**src/rtl/id_ex_alu_issue_if.sv**
```systemverilog
// ID/EX issue bus between the decode side, the EX register stage and the ALU.
// master: drives the ID-side instruction fields, stall/flush and the ALU
//         branch result; observes the EX outputs, redirect and counters.
// slave : the ID/EX stage itself (id_ex_alu_issue).
interface id_ex_alu_issue_if #(
  parameter int XLEN  = 64,
  parameter int CNT_W = 32
);
  logic             id_valid;
  logic [6:0]       id_opcode;
  logic [2:0]       id_funct3;
  logic [6:0]       id_funct7;
  logic [XLEN-1:0]  id_rs1_data;
  logic [XLEN-1:0]  id_rs2_data;
  logic [XLEN-1:0]  id_imm;
  logic [4:0]       id_rd;
  logic [XLEN-1:0]  id_pc;
  logic             stall;
  logic             flush;
  logic             alu_branch_mux;
  logic             id_ready;
  logic             ex_valid;
  logic [3:0]       Alu_opr;
  logic [XLEN-1:0]  IP_data1;
  logic [XLEN-1:0]  IP_data2;
  logic [XLEN-1:0]  ex_store_data;
  logic [4:0]       ex_rd;
  logic [XLEN-1:0]  ex_pc;
  logic             ex_is_branch;
  logic             ex_illegal;
  logic             redirect;
  logic [CNT_W-1:0] issue_count;
  logic [CNT_W-1:0] redirect_count;

  modport master (
    output id_valid, id_opcode, id_funct3, id_funct7, id_rs1_data, id_rs2_data,
           id_imm, id_rd, id_pc, stall, flush, alu_branch_mux,
    input  id_ready, ex_valid, Alu_opr, IP_data1, IP_data2, ex_store_data,
           ex_rd, ex_pc, ex_is_branch, ex_illegal, redirect, issue_count,
           redirect_count
  );

  modport slave (
    input  id_valid, id_opcode, id_funct3, id_funct7, id_rs1_data, id_rs2_data,
           id_imm, id_rd, id_pc, stall, flush, alu_branch_mux,
    output id_ready, ex_valid, Alu_opr, IP_data1, IP_data2, ex_store_data,
           ex_rd, ex_pc, ex_is_branch, ex_illegal, redirect, issue_count,
           redirect_count
  );
endinterface

```
**src/rtl/id_ex_alu_issue.sv**
```systemverilog
// ID/EX pipeline stage feeding the 64-bit ALU.
// Decodes opcode/funct3/funct7 into the 4-bit ALU operation, selects operand 2
// (rs2 or immediate) and registers the instruction for EX. A taken branch in
// EX (alu_branch_mux low) raises redirect and squashes the ID instruction.
// Ports: clk, reset (sync, active-high), bus (id_ex_alu_issue_if.slave):
//   ID inputs id_*, stall, flush, alu_branch_mux; outputs id_ready, ex_*,
//   Alu_opr, IP_data1/2, redirect, issue_count, redirect_count.
module id_ex_alu_issue #(
  parameter int XLEN  = 64,
  parameter int CNT_W = 32
) (
  input  logic               clk,
  input  logic               reset,
  id_ex_alu_issue_if.slave   bus
);
  localparam logic [3:0] OP_ILL = 4'b1111;

  function automatic logic [CNT_W-1:0] sat_inc(input logic [CNT_W-1:0] v);
    return (&v) ? v : v + {{(CNT_W-1){1'b0}}, 1'b1};
  endfunction

  // ---- p0: combinational decode on the ID side ----
  logic [3:0] dec_op_p0;
  logic       dec_imm_p0;
  logic       dec_br_p0;
  logic       dec_ill_p0;

  always_comb begin
    dec_op_p0  = OP_ILL;
    dec_imm_p0 = 1'b0;
    dec_br_p0  = 1'b0;
    case (bus.id_opcode)
      7'b0110011, 7'b0010011: begin
        dec_imm_p0 = (bus.id_opcode == 7'b0010011);
        case (bus.id_funct3)
          // funct7[5] selects sub only for the register form; addi ignores it
          3'b000:  dec_op_p0 = (!dec_imm_p0 && bus.id_funct7[5]) ? 4'b0001 : 4'b0000;
          3'b001:  dec_op_p0 = 4'b0010;
          3'b100:  dec_op_p0 = 4'b0011;
          // arithmetic shifts are not supported by the ALU
          3'b101:  dec_op_p0 = (bus.id_funct7 == 7'd0) ? 4'b0100 : OP_ILL;
          3'b110:  dec_op_p0 = 4'b0101;
          3'b111:  dec_op_p0 = 4'b0110;
          default: dec_op_p0 = OP_ILL;
        endcase
      end
      7'b0000011, 7'b0100011: begin
        dec_op_p0  = 4'b0000;
        dec_imm_p0 = 1'b1;
      end
      7'b1100011: begin
        case (bus.id_funct3)
          3'b000:  dec_op_p0 = 4'b0111;
          3'b001:  dec_op_p0 = 4'b1000;
          3'b100:  dec_op_p0 = 4'b1001;
          3'b101:  dec_op_p0 = 4'b1010;
          default: dec_op_p0 = OP_ILL;
        endcase
        dec_br_p0 = (dec_op_p0 != OP_ILL);
      end
      default: ;
    endcase
    dec_ill_p0 = (dec_op_p0 == OP_ILL);
  end

  // ---- p1: EX register stage ----
  logic             vld_p1;
  logic [3:0]       op_p1;
  logic [XLEN-1:0]  d1_p1;
  logic [XLEN-1:0]  d2_p1;
  logic [XLEN-1:0]  sd_p1;
  logic [XLEN-1:0]  pc_p1;
  logic [4:0]       rd_p1;
  logic             br_p1;
  logic             ill_p1;
  logic [CNT_W-1:0] issue_cnt;
  logic [CNT_W-1:0] redirect_cnt;
  logic             redirect;
  logic             kill;

  assign redirect = vld_p1 & br_p1 & ~bus.alu_branch_mux;
  // a taken branch squashes the wrong-path ID instruction even while stalled
  assign kill     = bus.flush | redirect;

  always_ff @(posedge clk) begin
    if (reset) begin
      vld_p1 <= 1'b0;
      op_p1  <= OP_ILL;
      br_p1  <= 1'b0;
      ill_p1 <= 1'b0;
      d1_p1  <= '0;
      d2_p1  <= '0;
      sd_p1  <= '0;
      pc_p1  <= '0;
      rd_p1  <= '0;
    end else if (kill) begin
      vld_p1 <= 1'b0;
      op_p1  <= OP_ILL;
      br_p1  <= 1'b0;
      ill_p1 <= 1'b0;
    end else if (!bus.stall) begin
      vld_p1 <= bus.id_valid;
      op_p1  <= bus.id_valid ? dec_op_p0  : OP_ILL;
      br_p1  <= bus.id_valid & dec_br_p0;
      ill_p1 <= bus.id_valid & dec_ill_p0;
      d1_p1  <= bus.id_rs1_data;
      d2_p1  <= dec_imm_p0 ? bus.id_imm : bus.id_rs2_data;
      sd_p1  <= bus.id_rs2_data;
      pc_p1  <= bus.id_pc;
      rd_p1  <= bus.id_rd;
    end
  end

  always_ff @(posedge clk) begin
    if (reset) begin
      issue_cnt    <= '0;
      redirect_cnt <= '0;
    end else begin
      if (!kill && !bus.stall && bus.id_valid) issue_cnt <= sat_inc(issue_cnt);
      if (redirect) redirect_cnt <= sat_inc(redirect_cnt);
    end
  end

  assign bus.id_ready       = ~bus.stall;
  assign bus.ex_valid       = vld_p1;
  assign bus.Alu_opr        = op_p1;
  assign bus.IP_data1       = d1_p1;
  assign bus.IP_data2       = d2_p1;
  assign bus.ex_store_data  = sd_p1;
  assign bus.ex_rd          = rd_p1;
  assign bus.ex_pc          = pc_p1;
  assign bus.ex_is_branch   = br_p1;
  assign bus.ex_illegal     = ill_p1;
  assign bus.redirect       = redirect;
  assign bus.issue_count    = issue_cnt;
  assign bus.redirect_count = redirect_cnt;
endmodule

```
**src/flat_wrapper.sv**
```systemverilog
// flat-port wrapper written by rule: the top's interface ports become plain ports
module id_ex_alu_issue_flat 
#(
  parameter int XLEN  = 64,
  parameter int CNT_W = 32
)
  (clk, reset, bus_id_valid, bus_id_opcode, bus_id_funct3, bus_id_funct7, bus_id_rs1_data, bus_id_rs2_data, bus_id_imm, bus_id_rd, bus_id_pc, bus_stall, bus_flush, bus_alu_branch_mux, bus_id_ready, bus_ex_valid, bus_Alu_opr, bus_IP_data1, bus_IP_data2, bus_ex_store_data, bus_ex_rd, bus_ex_pc, bus_ex_is_branch, bus_ex_illegal, bus_redirect, bus_issue_count, bus_redirect_count);
  id_ex_alu_issue_if #(.XLEN(XLEN), .CNT_W(CNT_W)) bus_i ();
  input  logic clk;
  input  logic reset;
  input wire logic [$bits(bus_i.id_valid)-1:0] bus_id_valid;
  input wire logic [$bits(bus_i.id_opcode)-1:0] bus_id_opcode;
  input wire logic [$bits(bus_i.id_funct3)-1:0] bus_id_funct3;
  input wire logic [$bits(bus_i.id_funct7)-1:0] bus_id_funct7;
  input wire logic [$bits(bus_i.id_rs1_data)-1:0] bus_id_rs1_data;
  input wire logic [$bits(bus_i.id_rs2_data)-1:0] bus_id_rs2_data;
  input wire logic [$bits(bus_i.id_imm)-1:0] bus_id_imm;
  input wire logic [$bits(bus_i.id_rd)-1:0] bus_id_rd;
  input wire logic [$bits(bus_i.id_pc)-1:0] bus_id_pc;
  input wire logic [$bits(bus_i.stall)-1:0] bus_stall;
  input wire logic [$bits(bus_i.flush)-1:0] bus_flush;
  input wire logic [$bits(bus_i.alu_branch_mux)-1:0] bus_alu_branch_mux;
  output wire logic [$bits(bus_i.id_ready)-1:0] bus_id_ready;
  output wire logic [$bits(bus_i.ex_valid)-1:0] bus_ex_valid;
  output wire logic [$bits(bus_i.Alu_opr)-1:0] bus_Alu_opr;
  output wire logic [$bits(bus_i.IP_data1)-1:0] bus_IP_data1;
  output wire logic [$bits(bus_i.IP_data2)-1:0] bus_IP_data2;
  output wire logic [$bits(bus_i.ex_store_data)-1:0] bus_ex_store_data;
  output wire logic [$bits(bus_i.ex_rd)-1:0] bus_ex_rd;
  output wire logic [$bits(bus_i.ex_pc)-1:0] bus_ex_pc;
  output wire logic [$bits(bus_i.ex_is_branch)-1:0] bus_ex_is_branch;
  output wire logic [$bits(bus_i.ex_illegal)-1:0] bus_ex_illegal;
  output wire logic [$bits(bus_i.redirect)-1:0] bus_redirect;
  output wire logic [$bits(bus_i.issue_count)-1:0] bus_issue_count;
  output wire logic [$bits(bus_i.redirect_count)-1:0] bus_redirect_count;
  assign bus_i.id_valid = bus_id_valid;
  assign bus_i.id_opcode = bus_id_opcode;
  assign bus_i.id_funct3 = bus_id_funct3;
  assign bus_i.id_funct7 = bus_id_funct7;
  assign bus_i.id_rs1_data = bus_id_rs1_data;
  assign bus_i.id_rs2_data = bus_id_rs2_data;
  assign bus_i.id_imm = bus_id_imm;
  assign bus_i.id_rd = bus_id_rd;
  assign bus_i.id_pc = bus_id_pc;
  assign bus_i.stall = bus_stall;
  assign bus_i.flush = bus_flush;
  assign bus_i.alu_branch_mux = bus_alu_branch_mux;
  assign bus_id_ready = bus_i.id_ready;
  assign bus_ex_valid = bus_i.ex_valid;
  assign bus_Alu_opr = bus_i.Alu_opr;
  assign bus_IP_data1 = bus_i.IP_data1;
  assign bus_IP_data2 = bus_i.IP_data2;
  assign bus_ex_store_data = bus_i.ex_store_data;
  assign bus_ex_rd = bus_i.ex_rd;
  assign bus_ex_pc = bus_i.ex_pc;
  assign bus_ex_is_branch = bus_i.ex_is_branch;
  assign bus_ex_illegal = bus_i.ex_illegal;
  assign bus_redirect = bus_i.redirect;
  assign bus_issue_count = bus_i.issue_count;
  assign bus_redirect_count = bus_i.redirect_count;
  id_ex_alu_issue #(.XLEN(XLEN), .CNT_W(CNT_W)) u_core (.clk(clk), .reset(reset), .bus(bus_i));
endmodule
```
**config.mk**
```make
export PLATFORM = asap7
export DESIGN_NAME = id_ex_alu_issue_flat
export DESIGN_NICKNAME = d
export VERILOG_FILES = /design/src/rtl/id_ex_alu_issue_if.sv /design/src/rtl/id_ex_alu_issue.sv /design/src/flat_wrapper.sv
export SDC_FILE = /design/constraint.sdc
export NUM_CORES = 1
export LEC_CHECK = 0
export BUFFER_PORTS_ARGS = -buffer_cell BUFx2_ASAP7_75t_R
export CORE_MARGIN = 1.2
export CORE_UTILIZATION = 45
export CORNER = TC
export DETAILED_ROUTE_END_ITERATION = 16
export MAX_ROUTING_LAYER = M5
export PLACE_DENSITY = 0.74
export SYNTH_ARGS = -nofsm -noshare
export SYNTH_HDL_FRONTEND = slang
export SYNTH_SLANG_ARGS = --single-unit
```
**constraint.sdc**
```tcl
# times in ps, capacitances in fF
create_clock -name clk -period 370 [get_ports clk]
set_clock_uncertainty 15 [all_clocks]
set_input_delay 55.5 -clock clk [delete_from_list [all_inputs] [get_ports clk]]
set_output_delay 55.5 -clock clk [all_outputs]
set_load 2 [all_outputs]
```
**asap7_excerpts/config.mk**
```make
# From asap7/config.mk (excerpt)
# The design's config.mk overrides what is set with ?=.
export DONT_USE_CELLS          = *x1p*_ASAP7* *xp*_ASAP7*
export DONT_USE_CELLS          += SDF* ICG*
export IO_PLACER_H             ?= M4
export IO_PLACER_V             ?= M5
export MIN_ROUTING_LAYER       ?= M2
export MIN_CLK_ROUTING_LAYER   ?= M4
export MAX_ROUTING_LAYER       ?= M7
```
**asap7_excerpts/tech.lef**
```lef
# From asap7/lef/asap7_tech_1x_201209.lef (excerpt)
LAYER M2
  TYPE ROUTING ;
  DIRECTION HORIZONTAL ;
  WIDTH 0.018 ;
  PITCH 0.045 0.036 ;
END M2
LAYER M3
  TYPE ROUTING ;
  DIRECTION VERTICAL ;
  PITCH 0.036 ;
  WIDTH 0.018 ;
END M3
LAYER M4
  TYPE ROUTING ;
  DIRECTION HORIZONTAL ;
  PITCH 0.048 ;
  WIDTH 0.024 ;
END M4
LAYER M5
  TYPE ROUTING ;
  DIRECTION VERTICAL ;
  PITCH 0.048 ;
  WIDTH 0.024 ;
END M5
LAYER M6
  TYPE ROUTING ;
  DIRECTION HORIZONTAL ;
  PITCH 0.064 ;
  WIDTH 0.032 ;
END M6
LAYER M7
  TYPE ROUTING ;
  DIRECTION VERTICAL ;
  PITCH 0.064 ;
  WIDTH 0.032 ;
  TYPE ROUTING ;
  DIRECTION VERTICAL ;
END M7
# From asap7/lef/asap7sc7p5t_28_R_1x_220121a.lef (excerpt)
SITE asap7sc7p5t
  CLASS CORE ;
  SIZE 0.054 BY 0.270 ;
END asap7sc7p5t
```
**asap7_excerpts/setRC.tcl**
```tcl
# From asap7/setRC.tcl (excerpt)
# kohm/um and fF/um, for estimates until the routed wires are extracted.
set_layer_rc -layer M2 -resistance 4.62311E-02 -capacitance 1.84542E-01
set_layer_rc -layer M3 -resistance 3.63251E-02 -capacitance 1.53955E-01
set_layer_rc -layer M4 -resistance 2.03083E-02 -capacitance 1.89434E-01
set_layer_rc -layer M5 -resistance 1.93005E-02 -capacitance 1.71593E-01
set_layer_rc -layer M6 -resistance 1.18619E-02 -capacitance 1.76146E-01
set_layer_rc -layer M7 -resistance 1.25311E-02 -capacitance 1.47030E-01
set_wire_rc -signal -resistance 3.23151E-02 -capacitance 1.73323E-01
set_wire_rc -clock -resistance 5.13971E-02 -capacitance 1.44549E-01
```
**asap7_excerpts/cells.lib**
```liberty
/* Excerpt of the cell library that the flow read, with its values unchanged. Cells: for some kinds
   of gate, the type with the most instances after synthesis (run 1). Some cells of the worst setup
   path after layout (run 1) are included. Some of that path's arcs have their delay table, in full.
   The other tables are samples, cut to their first index points. All files have the units and
   conditions of the first. Other cells, attributes and tables are omitted. */
/* asap7/lib/NLDM/asap7sc7p5t_INVBUF_RVT_TT_nldm_220122.lib.gz */
library (asap7sc7p5t_INVBUF_RVT_TT_nldm_211120) {
  delay_model : table_lookup;
  capacitive_load_unit (1,ff);
  leakage_power_unit : "1pW";
  time_unit : "1ps";
  voltage_unit : "1V";
  nom_temperature : 25;
  nom_voltage : 0.7;
  operating_conditions (PVT_0P7V_25C) {
    process : 1;
    temperature : 25;
    voltage : 0.7;
  }
  cell (INVx1_ASAP7_75t_R) {
    area : 0.04374;
    leakage_power () {
      value : 51.1588;
    }
    pin (Y) {
      direction : output;
      function : "!A";
    }
    pin (A) {
      direction : input;
      capacitance : 0.619928;
    }
  }
}
/* asap7/lib/NLDM/asap7sc7p5t_OA_RVT_TT_nldm_211120.lib.gz */
library (asap7sc7p5t_OA_RVT_TT_nldm_211120) {
  power_lut_template (power_template_7x7_x1) {
    variable_1 : input_transition_time;
    variable_2 : total_output_net_capacitance;
  }
  cell (OA211x2_ASAP7_75t_R) {
    area : 0.11664;
    leakage_power () {
      value : 158.446;
    }
    pin (Y) {
      direction : output;
      function : "(A1 * B * C) + (A2 * B * C)";
      internal_power () {
        related_pin : "C";
        when : "(!A1 * A2 * B)";
        rise_power (power_template_7x7_x1) {
          index_1 ("5, 10");
          index_2 ("1.44, 2.88");
          values ( \
            "0.182451, 0.188444", \
            "0.18054, 0.186668" \
          );
        }
      }
    }
    pin (A1) {
      direction : input;
      capacitance : 0.488092;
    }
    pin (A2) {
      direction : input;
      capacitance : 0.516908;
    }
    pin (B) {
      direction : input;
      capacitance : 0.393812;
    }
    pin (C) {
      direction : input;
      capacitance : 0.404454;
    }
  }
}
/* asap7/lib/NLDM/asap7sc7p5t_SEQ_RVT_TT_nldm_220123.lib */
library (asap7sc7p5t_SEQ_RVT_TT_nldm_220123) {
  power_lut_template (passive_power_template_7x1) {
    variable_1 : input_transition_time;
  }
  cell (DFFHQNx1_ASAP7_75t_R) {
    area : 0.2916;
    leakage_power () {
      value : 229.737;
    }
    pin (QN) {
      direction : output;
      function : "IQN";
    }
    pin (CLK) {
      direction : input;
      capacitance : 0.474736;
      internal_power () {
        when : "(!D * !QN)";
        fall_power (passive_power_template_7x1) {
          index_1 ("5, 10");
          values ( \
            "0.573837, 0.570405" \
          );
        }
      }
    }
    pin (D) {
      direction : input;
      capacitance : 0.558822;
    }
    ff (IQN,IQNN) {
      clocked_on : "CLK";
      next_state : "!D";
    }
  }
}
/* asap7/lib/NLDM/asap7sc7p5t_SIMPLE_RVT_TT_nldm_211120.lib.gz */
library (asap7sc7p5t_SIMPLE_RVT_TT_nldm_211120) {
  lu_table_template (delay_template_7x7_x1) {
    variable_1 : input_net_transition;
    variable_2 : total_output_net_capacitance;
  }
  cell (AND3x1_ASAP7_75t_R) {
    area : 0.08748;
    pin (Y) {
      direction : output;
      function : "(A * B * C)";
      timing () {
        related_pin : "B";
        timing_sense : positive_unate;
        timing_type : combinational;
        cell_rise (delay_template_7x7_x1) {
          index_1 ("5, 10, 20, 40, 80, 160, 320");
          index_2 ("0.72, 1.44, 2.88, 5.76, 11.52, 23.04, 46.08");
          values ( \
            "22.9573, 26.7061, 33.1734, 44.982, 67.8443, 113.285, 204.001", \
            "24.1001, 27.8392, 34.2918, 46.1185, 68.9829, 114.424, 205.138", \
            "26.3619, 30.0796, 36.5231, 48.3377, 71.2109, 116.645, 207.375", \
            "30.2558, 34.1009, 40.6426, 52.5282, 75.4107, 120.863, 211.598", \
            "36.0929, 39.9638, 46.6283, 58.6928, 81.8073, 127.282, 218.033", \
            "44.0733, 48.1499, 54.9234, 67.0659, 90.2441, 136.11, 226.82", \
            "55.2132, 59.7234, 66.812, 79.244, 102.313, 148.075, 239.221" \
          );
        }
      }
    }
    pin (A) {
      direction : input;
      capacitance : 0.589755;
    }
    pin (B) {
      direction : input;
      capacitance : 0.553015;
    }
    pin (C) {
      direction : input;
      capacitance : 0.55229;
    }
  }
  cell (NAND2x1_ASAP7_75t_R) {
    area : 0.08748;
    leakage_power () {
      value : 91.2355;
    }
    pin (Y) {
      direction : output;
      function : "(!A) + (!B)";
    }
    pin (A) {
      direction : input;
      capacitance : 0.990183;
    }
    pin (B) {
      direction : input;
      capacitance : 0.990331;
    }
  }
  cell (NOR3x2_ASAP7_75t_R) {
    area : 0.2916;
    pin (Y) {
      direction : output;
      function : "(!A * !B * !C)";
      timing () {
        related_pin : "A";
        timing_sense : negative_unate;
        timing_type : combinational;
        cell_rise (delay_template_7x7_x1) {
          index_1 ("5, 10, 20, 40, 80, 160, 320");
          index_2 ("1.44, 2.88, 5.76, 11.52, 23.04, 46.08, 92.16");
          values ( \
            "9.39377, 12.4112, 18.2357, 29.7047, 52.5019, 98.0184, 188.975", \
            "10.735, 13.7365, 19.7072, 31.107, 53.8959, 99.4047, 190.357", \
            "13.273, 16.7221, 22.5964, 34.2082, 56.9931, 102.504, 193.557", \
            "16.3687, 20.843, 28.2476, 40.1291, 63.0134, 108.242, 199.234", \
            "20.2574, 26.3064, 35.9364, 51.3083, 75.4647, 120.87, 211.633", \
            "24.9381, 32.7144, 45.5261, 65.892, 97.5331, 146.521, 236.61", \
            "29.8462, 40.1287, 56.8195, 84.0302, 125.856, 189.299, 288.251" \
          );
        }
      }
    }
    pin (A) {
      direction : input;
      capacitance : 2.66285;
    }
    pin (B) {
      direction : input;
      capacitance : 2.60414;
    }
    pin (C) {
      direction : input;
      capacitance : 2.40228;
    }
  }
}
```
# Cells and area after synthesis (run 1), for the excerpt's cell types
# synth_cell_usage
lib_cell,count,area_um2
INVx1,343,15.003
DFFHQNx1,332,96.811
OA211x2,282,32.892
NAND2x1,266,23.270
AND3x1,26,2.274
NOR3x2,1,0.292
other types (32),491,46.846
all cells,1741,217.388

# Slew, load and delay along the final worst setup path (run 1)
# Loads are pin plus wire capacitance. Wire resistance can move a delay away from a plain table lookup.
# layout_launch
path_kind,reg-to-reg
launch_clk_at_ps,88.7
# layout_arcs
lib_cell,pins,edges,wire_delay_in_ps,in_slew_ps,load_fF,cell_delay_ps,out_arrival_ps
DFFHQNx1,CLK->QN,rise->fall,0.0,16.2,3.96,67.2,155.9
OR4x1,B->Y,fall->fall,0.4,43.4,4.24,58.6,214.9
OR5x1,D->Y,fall->fall,0.3,39.6,8.18,83.2,298.4
NOR3x2,A->Y,fall->rise,0.7,69.6,14.17,53.2,352.4
OR4x1,D->Y,rise->rise,1.2,80.6,1.69,35.3,388.9
AND3x1,B->Y,rise->rise,0.1,19.6,0.69,26.1,415.1
# layout_capture
arrival_time_ps,415.2
required_time_ps,427.3
slack_ps,12.2

==> flow_metrics.py, run 1 <==
metrics = {
    "run_status": {
        "status": "complete, no violations",
    },
    "place": {
        "gp_congestion": 0.647,
        "placed_cells": 2438,
        "place_area_um2": 263,
        "place_ws_ps": 15.7,
        "portBuffers": 617,
        "hpwlAfterDp_um": 4870,
    },
    "drt": {
        "wl_per_cell_um": 2.36,
        "drt_iter0_markers": 550,
        "final_antenna_net_count": 0,
        "dr.pass1.iters": 4,
        "wl_m3_um": 3210,
        "vias": 20000,
        "wl_m2_um": 2300,
        "m4_length_um": 917,
        "drc_errors": 0,
        "viasPerCell": 6.89,
        "drt_wl_total_um": 6850,
    },
    "global_route": {
        "grt_pass1_wl_um": 9970,
        "grt_pass1_vias": 18300,
        "grt_max_degree": 64,
        "grt_overflow": 0,
        "grt_use_total_pct": 16.8,
    },
    "sta": {
        "relSlewSlack_pct": 51.8,
        "setup_tns_ps": 0,
        "hold_viol_final": 0,
        "rsz0062_at_grt": "no",
        "setup_viol": 0,
        "timing.fmax_ghz": 2.79,
        "tightest_slew_ps": 154,
        "drv_slew": 0,
        "layout_min_cycle_time_ps": 358,
        "layout_setup_ws_ps": 12.2,
        "holdWs_ps": 0.884,
        "fin_crit_sh_pct": 96.7,
    },
    "clocking": {
        "cts_sinks": 332,
        "cts_tree": "built",
        "cts_root_buffer": "BUFx8",
        "cts_buffers": 19,
        "worstSkewPairLatency_ps": 90,
        "cts.htree.levels": 1,
        "clk_pin_slew_ps": 19,
        "cts.repair.resized": 0,
        "cts_buffer_depth": 3,
    },
    "worst_hold_path": {
        "min_from": "bus_id_imm[53]",
        "hold_path_depth": 3,
        "min_to": "u_core.bus.IP_data2[53]",
        "worst_hold_path_type": "primary input to register",
    },
    "synth": {
        "ys_ff_latch": 332,
        "netlist_top_cells_count": "INVx1 (343), DFFHQNx1 (332), OA211x2 (282), NAND2x1 (266), BUFx2 (118)",
        "synth_cell_types": 38,
        "synth_comb_area_leader": "compound AO/OA/AOI/OAI gates",
        "synth_fp_nets": 2025,
        "synth_area_leader_cell": "DFFHQNx1",
        "ys_top_cells_by_area": "DFFHQNx1 (45%), OA211x2 (15%), NAND2x1 (11%)",
        "yosysWarnings": 1,
        "syn_avg_cell_area_um2": 0.125,
        "yosys.area_share.adder_pct": 0,
        "synth.top_cell.area_share_pct": 44.5,
        "synth_compound_area_share_pct": 22.8,
        "synthMostInstantiatedCell": "INVx1",
        "ys_seq_area_share_pct": 44.5,
        "synth-xor-area-share_pct": 0.148,
        "syn_inst": 1741,
        "synthSimpleGateAreaFrac_pct": 21.5,
        "synth_ff_type": "DFFHQNx1",
        "synthArstFlopShare_pct": 0,
        "synthesis.area_um2": 217,
    },
    "worst_setup_path": {
        "reg2reg_to": "u_core.bus.redirect_count[5]",
        "critPathRequiredTime_ps": 427,
        "r2r_setup_slack_ps": 12,
        "critPathCaptureType": "register",
        "path_max_fanout": 16,
        "r2r_cells": 5,
        "cp-start-kind": "register",
        "critPathKind": "register to register",
        "critPathArrivalTime_ps": 415,
        "r2r_start": "u_core.bus.redirect_count[17]",
    },
    "finish": {
        "instances_no_fill": 2903,
        "drive_gt1_share_pct": 55.2,
        "stdcell_area_um2": 302,
        "fillCellCount": 2170,
        "final_core_utilization_pct": 63.8,
        "area_growth_pct": 38.9,
        "nets": 3015,
        "multi_input_area_um2": 96.6,
        "diodes": 0,
        "area.sequential_um2": 96.8,
    },
    "power_and_ir_drop": {
        "internal_power_mw": 1.78,
        "p_clk_share_pct": 32.3,
        "p_seq_share_pct": 48.3,
        "ir_drop_mv": 8.16,
        "power_leakage_nw": 272,
        "switchingPower_mw": 0.639,
        "power_frac_comb_pct": 19.4,
        "power.density_nw_per_um2": 8030,
        "swShare_pct": 26.4,
        "total_power_mw": 2.42,
    },
    "die": {
        "die_h_um": 24.4,
        "die_w_um": 24.4,
        "rows": 80,
        "initial_core_util_pct": 45.9,
        "dieArea_um2": 594,
        "core-area_um2": 474,
        "pin_count": 618,
    },
    "flow_run": {
        "max_cap_viol_count": 0,
    },
}
metal layers:
metal,GRT usage (%),vias up,share of wire (%)
M7,-,-,0
M6,-,0,0
M5,4.24,0,6.1
M4,4.99,414,13
M3,25.7,1609,47
M2,28.4,10300,34
M1,-,7703,-
power by group through the flow:
stage / combinational [mW] / sequential (mW) / clock (mW)
3_5_place_dp: 0.383 / 1.21 / 0
2_1_floorplan: 0.242 / 1.20 / 0
4_1_cts: 0.456 / 1.17 / 0.787
6_report: 0.471 / 1.17 / 0.782
5_1_grt: 0.489 / 1.17 / 0.814
3_3_place_gp: 0.381 / 1.20 / 0
cell usage in the layout, fill, tap and decap left out, types with 21 or more instances in the layout:
master       n
AND2x2      73
AND3x1      26
AO21x1      91
BUFx2     1049
BUFx3       21
DFFHQNx1   332
INVx1      342
NAND2x1    266
NOR2x1      23
OA211x2    282
OR3x1       32
OR4x1       32
logic make-up (layout without fill, tap and decap cells):
| family | Yosys count | count (layout) |
|---|---|---|
| AOI/OAI and AO/OA | 437 | 437 |
| xor gates and xnor gates | 2 | 2 |
| buffers and inverters | 465 | 1467 |
| DFF | 332 | 332 |
| and+or+nand+nor | 505 | 505 |
worst max-delay path: stages (launching register included):
cell and delay [ps]:
DFFHQNx1 67, OR4x1 59, OR5x1 83, NOR3x2 53, OR4x1 35, AND3x1 26
cell type report:
cell class / count / area share [%]
clock buffer: 24 / 2.23
clock inverter: 9 / 0.261
inverter: 344 / 5.00
multi-input combinational: 944 / 32.0
sequential: 332 / 32.1
tap: 160 / 1.55
timing repair buffer: 1090 / 26.9
what timing repair did:
action | CTS | global route
endpoints found under the hold margin | 232 | 48
setup buffers | 0 | 0
hold buffers | 384 | 48
sequential cells by signal, summed over array words and instances, names as in the netlist:
signal and flops:
u_core.bus.redirect_count 32, u_core.bus.ex_store_data 64, u_core.bus.Alu_opr 4, u_core.bus.ex_valid 1, u_core.bus.IP_data1 64, u_core.bus.IP_data2 64
u_core.bus.ex_rd 5, u_core.bus.issue_count 32, u_core.bus.ex_is_branch 1, u_core.bus.ex_pc 64, u_core.bus.ex_illegal 1
worst max path at each step:
| stage | start | endpoint | slack (ps) | cells after the start |
|---|---|---|---|---|
| after CTS | u_core.bus.redirect_count[17] | u_core.bus.redirect_count[5] | 14 | 5 |
| after global placement | u_core.bus.redirect_count[17] | u_core.bus.redirect_count[5] | 20 | 5 |
| after floorplan | u_core.bus.issue_count[5] | u_core.bus.issue_count[28] | 31 | 6 |
| after detailed placement | u_core.bus.redirect_count[17] | u_core.bus.redirect_count[5] | 16 | 5 |
| after global routing | u_core.bus.redirect_count[17] | u_core.bus.redirect_count[5] | 2 | 5 |
| final | u_core.bus.redirect_count[17] | u_core.bus.redirect_count[5] | 12 | 5 |
No activity file was read; power rests on OpenSTA's default activity.
==> inputs of run 2 (changes only) <==
--- a/config.mk
+++ b/config.mk
@@ -6,10 +6,12 @@
 export NUM_CORES = 1
 export LEC_CHECK = 0
 export BUFFER_PORTS_ARGS = -buffer_cell BUFx2_ASAP7_75t_R
+export CORE_ASPECT_RATIO = 1.5
 export CORE_MARGIN = 1.2
 export CORE_UTILIZATION = 45
 export CORNER = TC
 export DETAILED_ROUTE_END_ITERATION = 16
+export GPL_TIMING_DRIVEN = 0
 export MAX_ROUTING_LAYER = M5
 export PLACE_DENSITY = 0.74
 export SYNTH_ARGS = -nofsm -noshare
==> flow_metrics.py, run 2 (synthesis gave the netlist of run 1 again) <==
metrics = {
    "run_status": {
        "status": "complete, no violations",
    },
    "die": {
        "die_h_um": 29.3,
        "die_w_um": 20.3,
        "dieArea_um2": 596,
        "core-area_um2": 478,
        "initial_core_util_pct": 45.5,
        "rows": 99,
        "pin_count": 618,
    },
    "worst_setup_path": {
        "setup.worst_path.start": "u_core.bus.issue_count[5]",
        "worstSetupEndpoint": "u_core.bus.issue_count[28]",
        "critPathKind": "register to register",
        "critPathArrivalTime_ps": 420,
        "r2r_cells": 6,
        "cp-start-kind": "register",
        "critPathCaptureType": "register",
        "r2r_start": "u_core.bus.issue_count[5]",
        "critPathRequiredTime_ps": 426,
        "path_max_fanout": 10,
        "r2r_setup_slack_ps": 6,
        "reg2reg_to": "u_core.bus.issue_count[28]",
    },
    "power_and_ir_drop": {
        "ir_drop_mv": 3.84,
        "power_leakage_nw": 275,
        "power.density_nw_per_um2": 7860,
    },
    "drt": {
        "vias": 20800,
        "drt_wl_total_um": 7490,
        "dr.pass1.iters": 4,
        "final_antenna_net_count": 0,
        "wl_m3_um": 3560,
        "m4_length_um": 1110,
        "wl_per_cell_um": 2.48,
        "drc_errors": 0,
        "wl_m2_um": 2520,
        "viasPerCell": 6.89,
        "drt_iter0_markers": 431,
    },
    "clocking": {
        "cts.htree.levels": 1,
        "cts_tree": "built",
        "clk_pin_slew_ps": 19,
        "cts_sinks": 332,
        "cts_buffers": 18,
        "cts_buffer_depth": 3,
        "cts_root_buffer": "BUFx8",
        "worstSkewPairLatency_ps": 88,
    },
    "finish": {
        "layout_commonest_cell": "BUFx2",
        "drive_gt1_share_pct": 56.4,
        "stdcell_area_um2": 307,
        "final_core_utilization_pct": 64.3,
        "area_growth_pct": 41.4,
        "final_cell_mix": "BUFx2 (1151), INVx1 (343), DFFHQNx1 (332), OA211x2 (282), NAND2x1 (266)",
        "nets": 3096,
        "diodes": 0,
    },
    "sta": {
        "setup_viol": 0,
        "setup_tns_ps": 0,
        "tightest_slew_ps": 72.7,
        "relSlewSlack_pct": 77.3,
        "drv_slew": 0,
        "fin_crit_sh_pct": 98.4,
        "hold_viol_final": 0,
        "layout_min_cycle_time_ps": 364,
        "timing.fmax_ghz": 2.75,
    },
    "worst_hold_path": {
        "min_from": "bus_id_imm[29]",
        "worst_hold_path_type": "primary input to register",
    },
    "place": {
        "gp_congestion": 0.759,
        "place_area_um2": 268,
        "portBuffers": 615,
        "hpwlAfterDp_um": 5600,
    },
    "global_route": {
        "grt_max_degree": 27,
        "grt_use_total_pct": 18.5,
        "grt_pass1_vias": 19300,
        "grt_overflow": 0,
        "grt_pass1_wl_um": 10900,
    },
    "flow_run": {
        "max_cap_viol_count": 0,
    },
}
-- run 2: changes by cell type in the layout (fill, tap and decap cells not counted), sizes merged --
cell,before,now
BUF,1114,1197
INV,353,348
CKINVDC,0,1
-- run 2: repair_timing --
action	4_1_cts	5_1_grt
endpoints found under the hold margin	235	39
setup endpoints to repair	17	202
hold buffers	397	39
resized for setup	6	13
setup buffers	0	0
-- run 2: per-layer routing --
metal / GRT usage [%] / share of wire [%]
M7: - / 0
M6: - / 0
M5: 3.36 / 4.1
M4: 5.81 / 15
M3: 29.6 / 47
M2: 30.6 / 34
-- run 2: critical path, stage by stage, from the launching register on --
cell,delay (ps)
DFFHQNx1,68
OR5x1,68
OR3x2,49
BUFx6f,27
OR5x1,54
OR4x1,50
NAND2x2,13
-- run 2: worst min-delay path by stage --
| stage | end | slack [ps] | cells past startpoint |
|---|---|---|---|
| detailed placement | u_core.bus.redirect_count[22] | 42 | 1 |
| floorplan | u_core.bus.Alu_opr[0] | 36 | 1 |
| CTS | u_core.bus.ex_store_data[24] | 0.007 | 3 |
| finish | u_core.bus.IP_data2[29] | 4 | 3 |
| global placement | u_core.bus.redirect_count[6] | 41 | 1 |
| global route | u_core.bus.IP_data2[51] | -0.3 | 3 |
-- run 2: cell type report --
type	instances	area [µm²]
Buffer	121	9.20
Clock buffer	25	6.66
Clock inverter	5	0.656
Fill cell	2241	170
Inverter	344	15.1
Multi-Input combinational cell	944	96.6
Sequential cell	332	96.8
Tap cell	198	5.77
Timing Repair Buffer	1051	76.6
-- run 2: power breakdown --
group          total (mW)  leakage [nW]  internal [mW]  switching, mW
Sequential           1.17          74.3           1.13         0.0418
Combinational       0.485           190          0.265          0.220
Clock               0.762          10.9          0.385          0.378
-- run 2: per-stage QoR --
step | setup WS [ps] | hold slack [ps] | total power [mW] | std cells
2_1_floorplan | 30.9 | 35.7 | 1.44 | 1741
4_1_cts | -1.17 | 0.00748 | 2.41 | 2981
3_3_place_gp | -13.4 | 40.8 | 1.60 | 2554
3_5_place_dp | -16.6 | 42.0 | 1.60 | 2554
6_report | 5.87 | 4.00 | 2.42 | 3020
5_1_grt | -1.20 | -0.307 | 2.47 | 3020
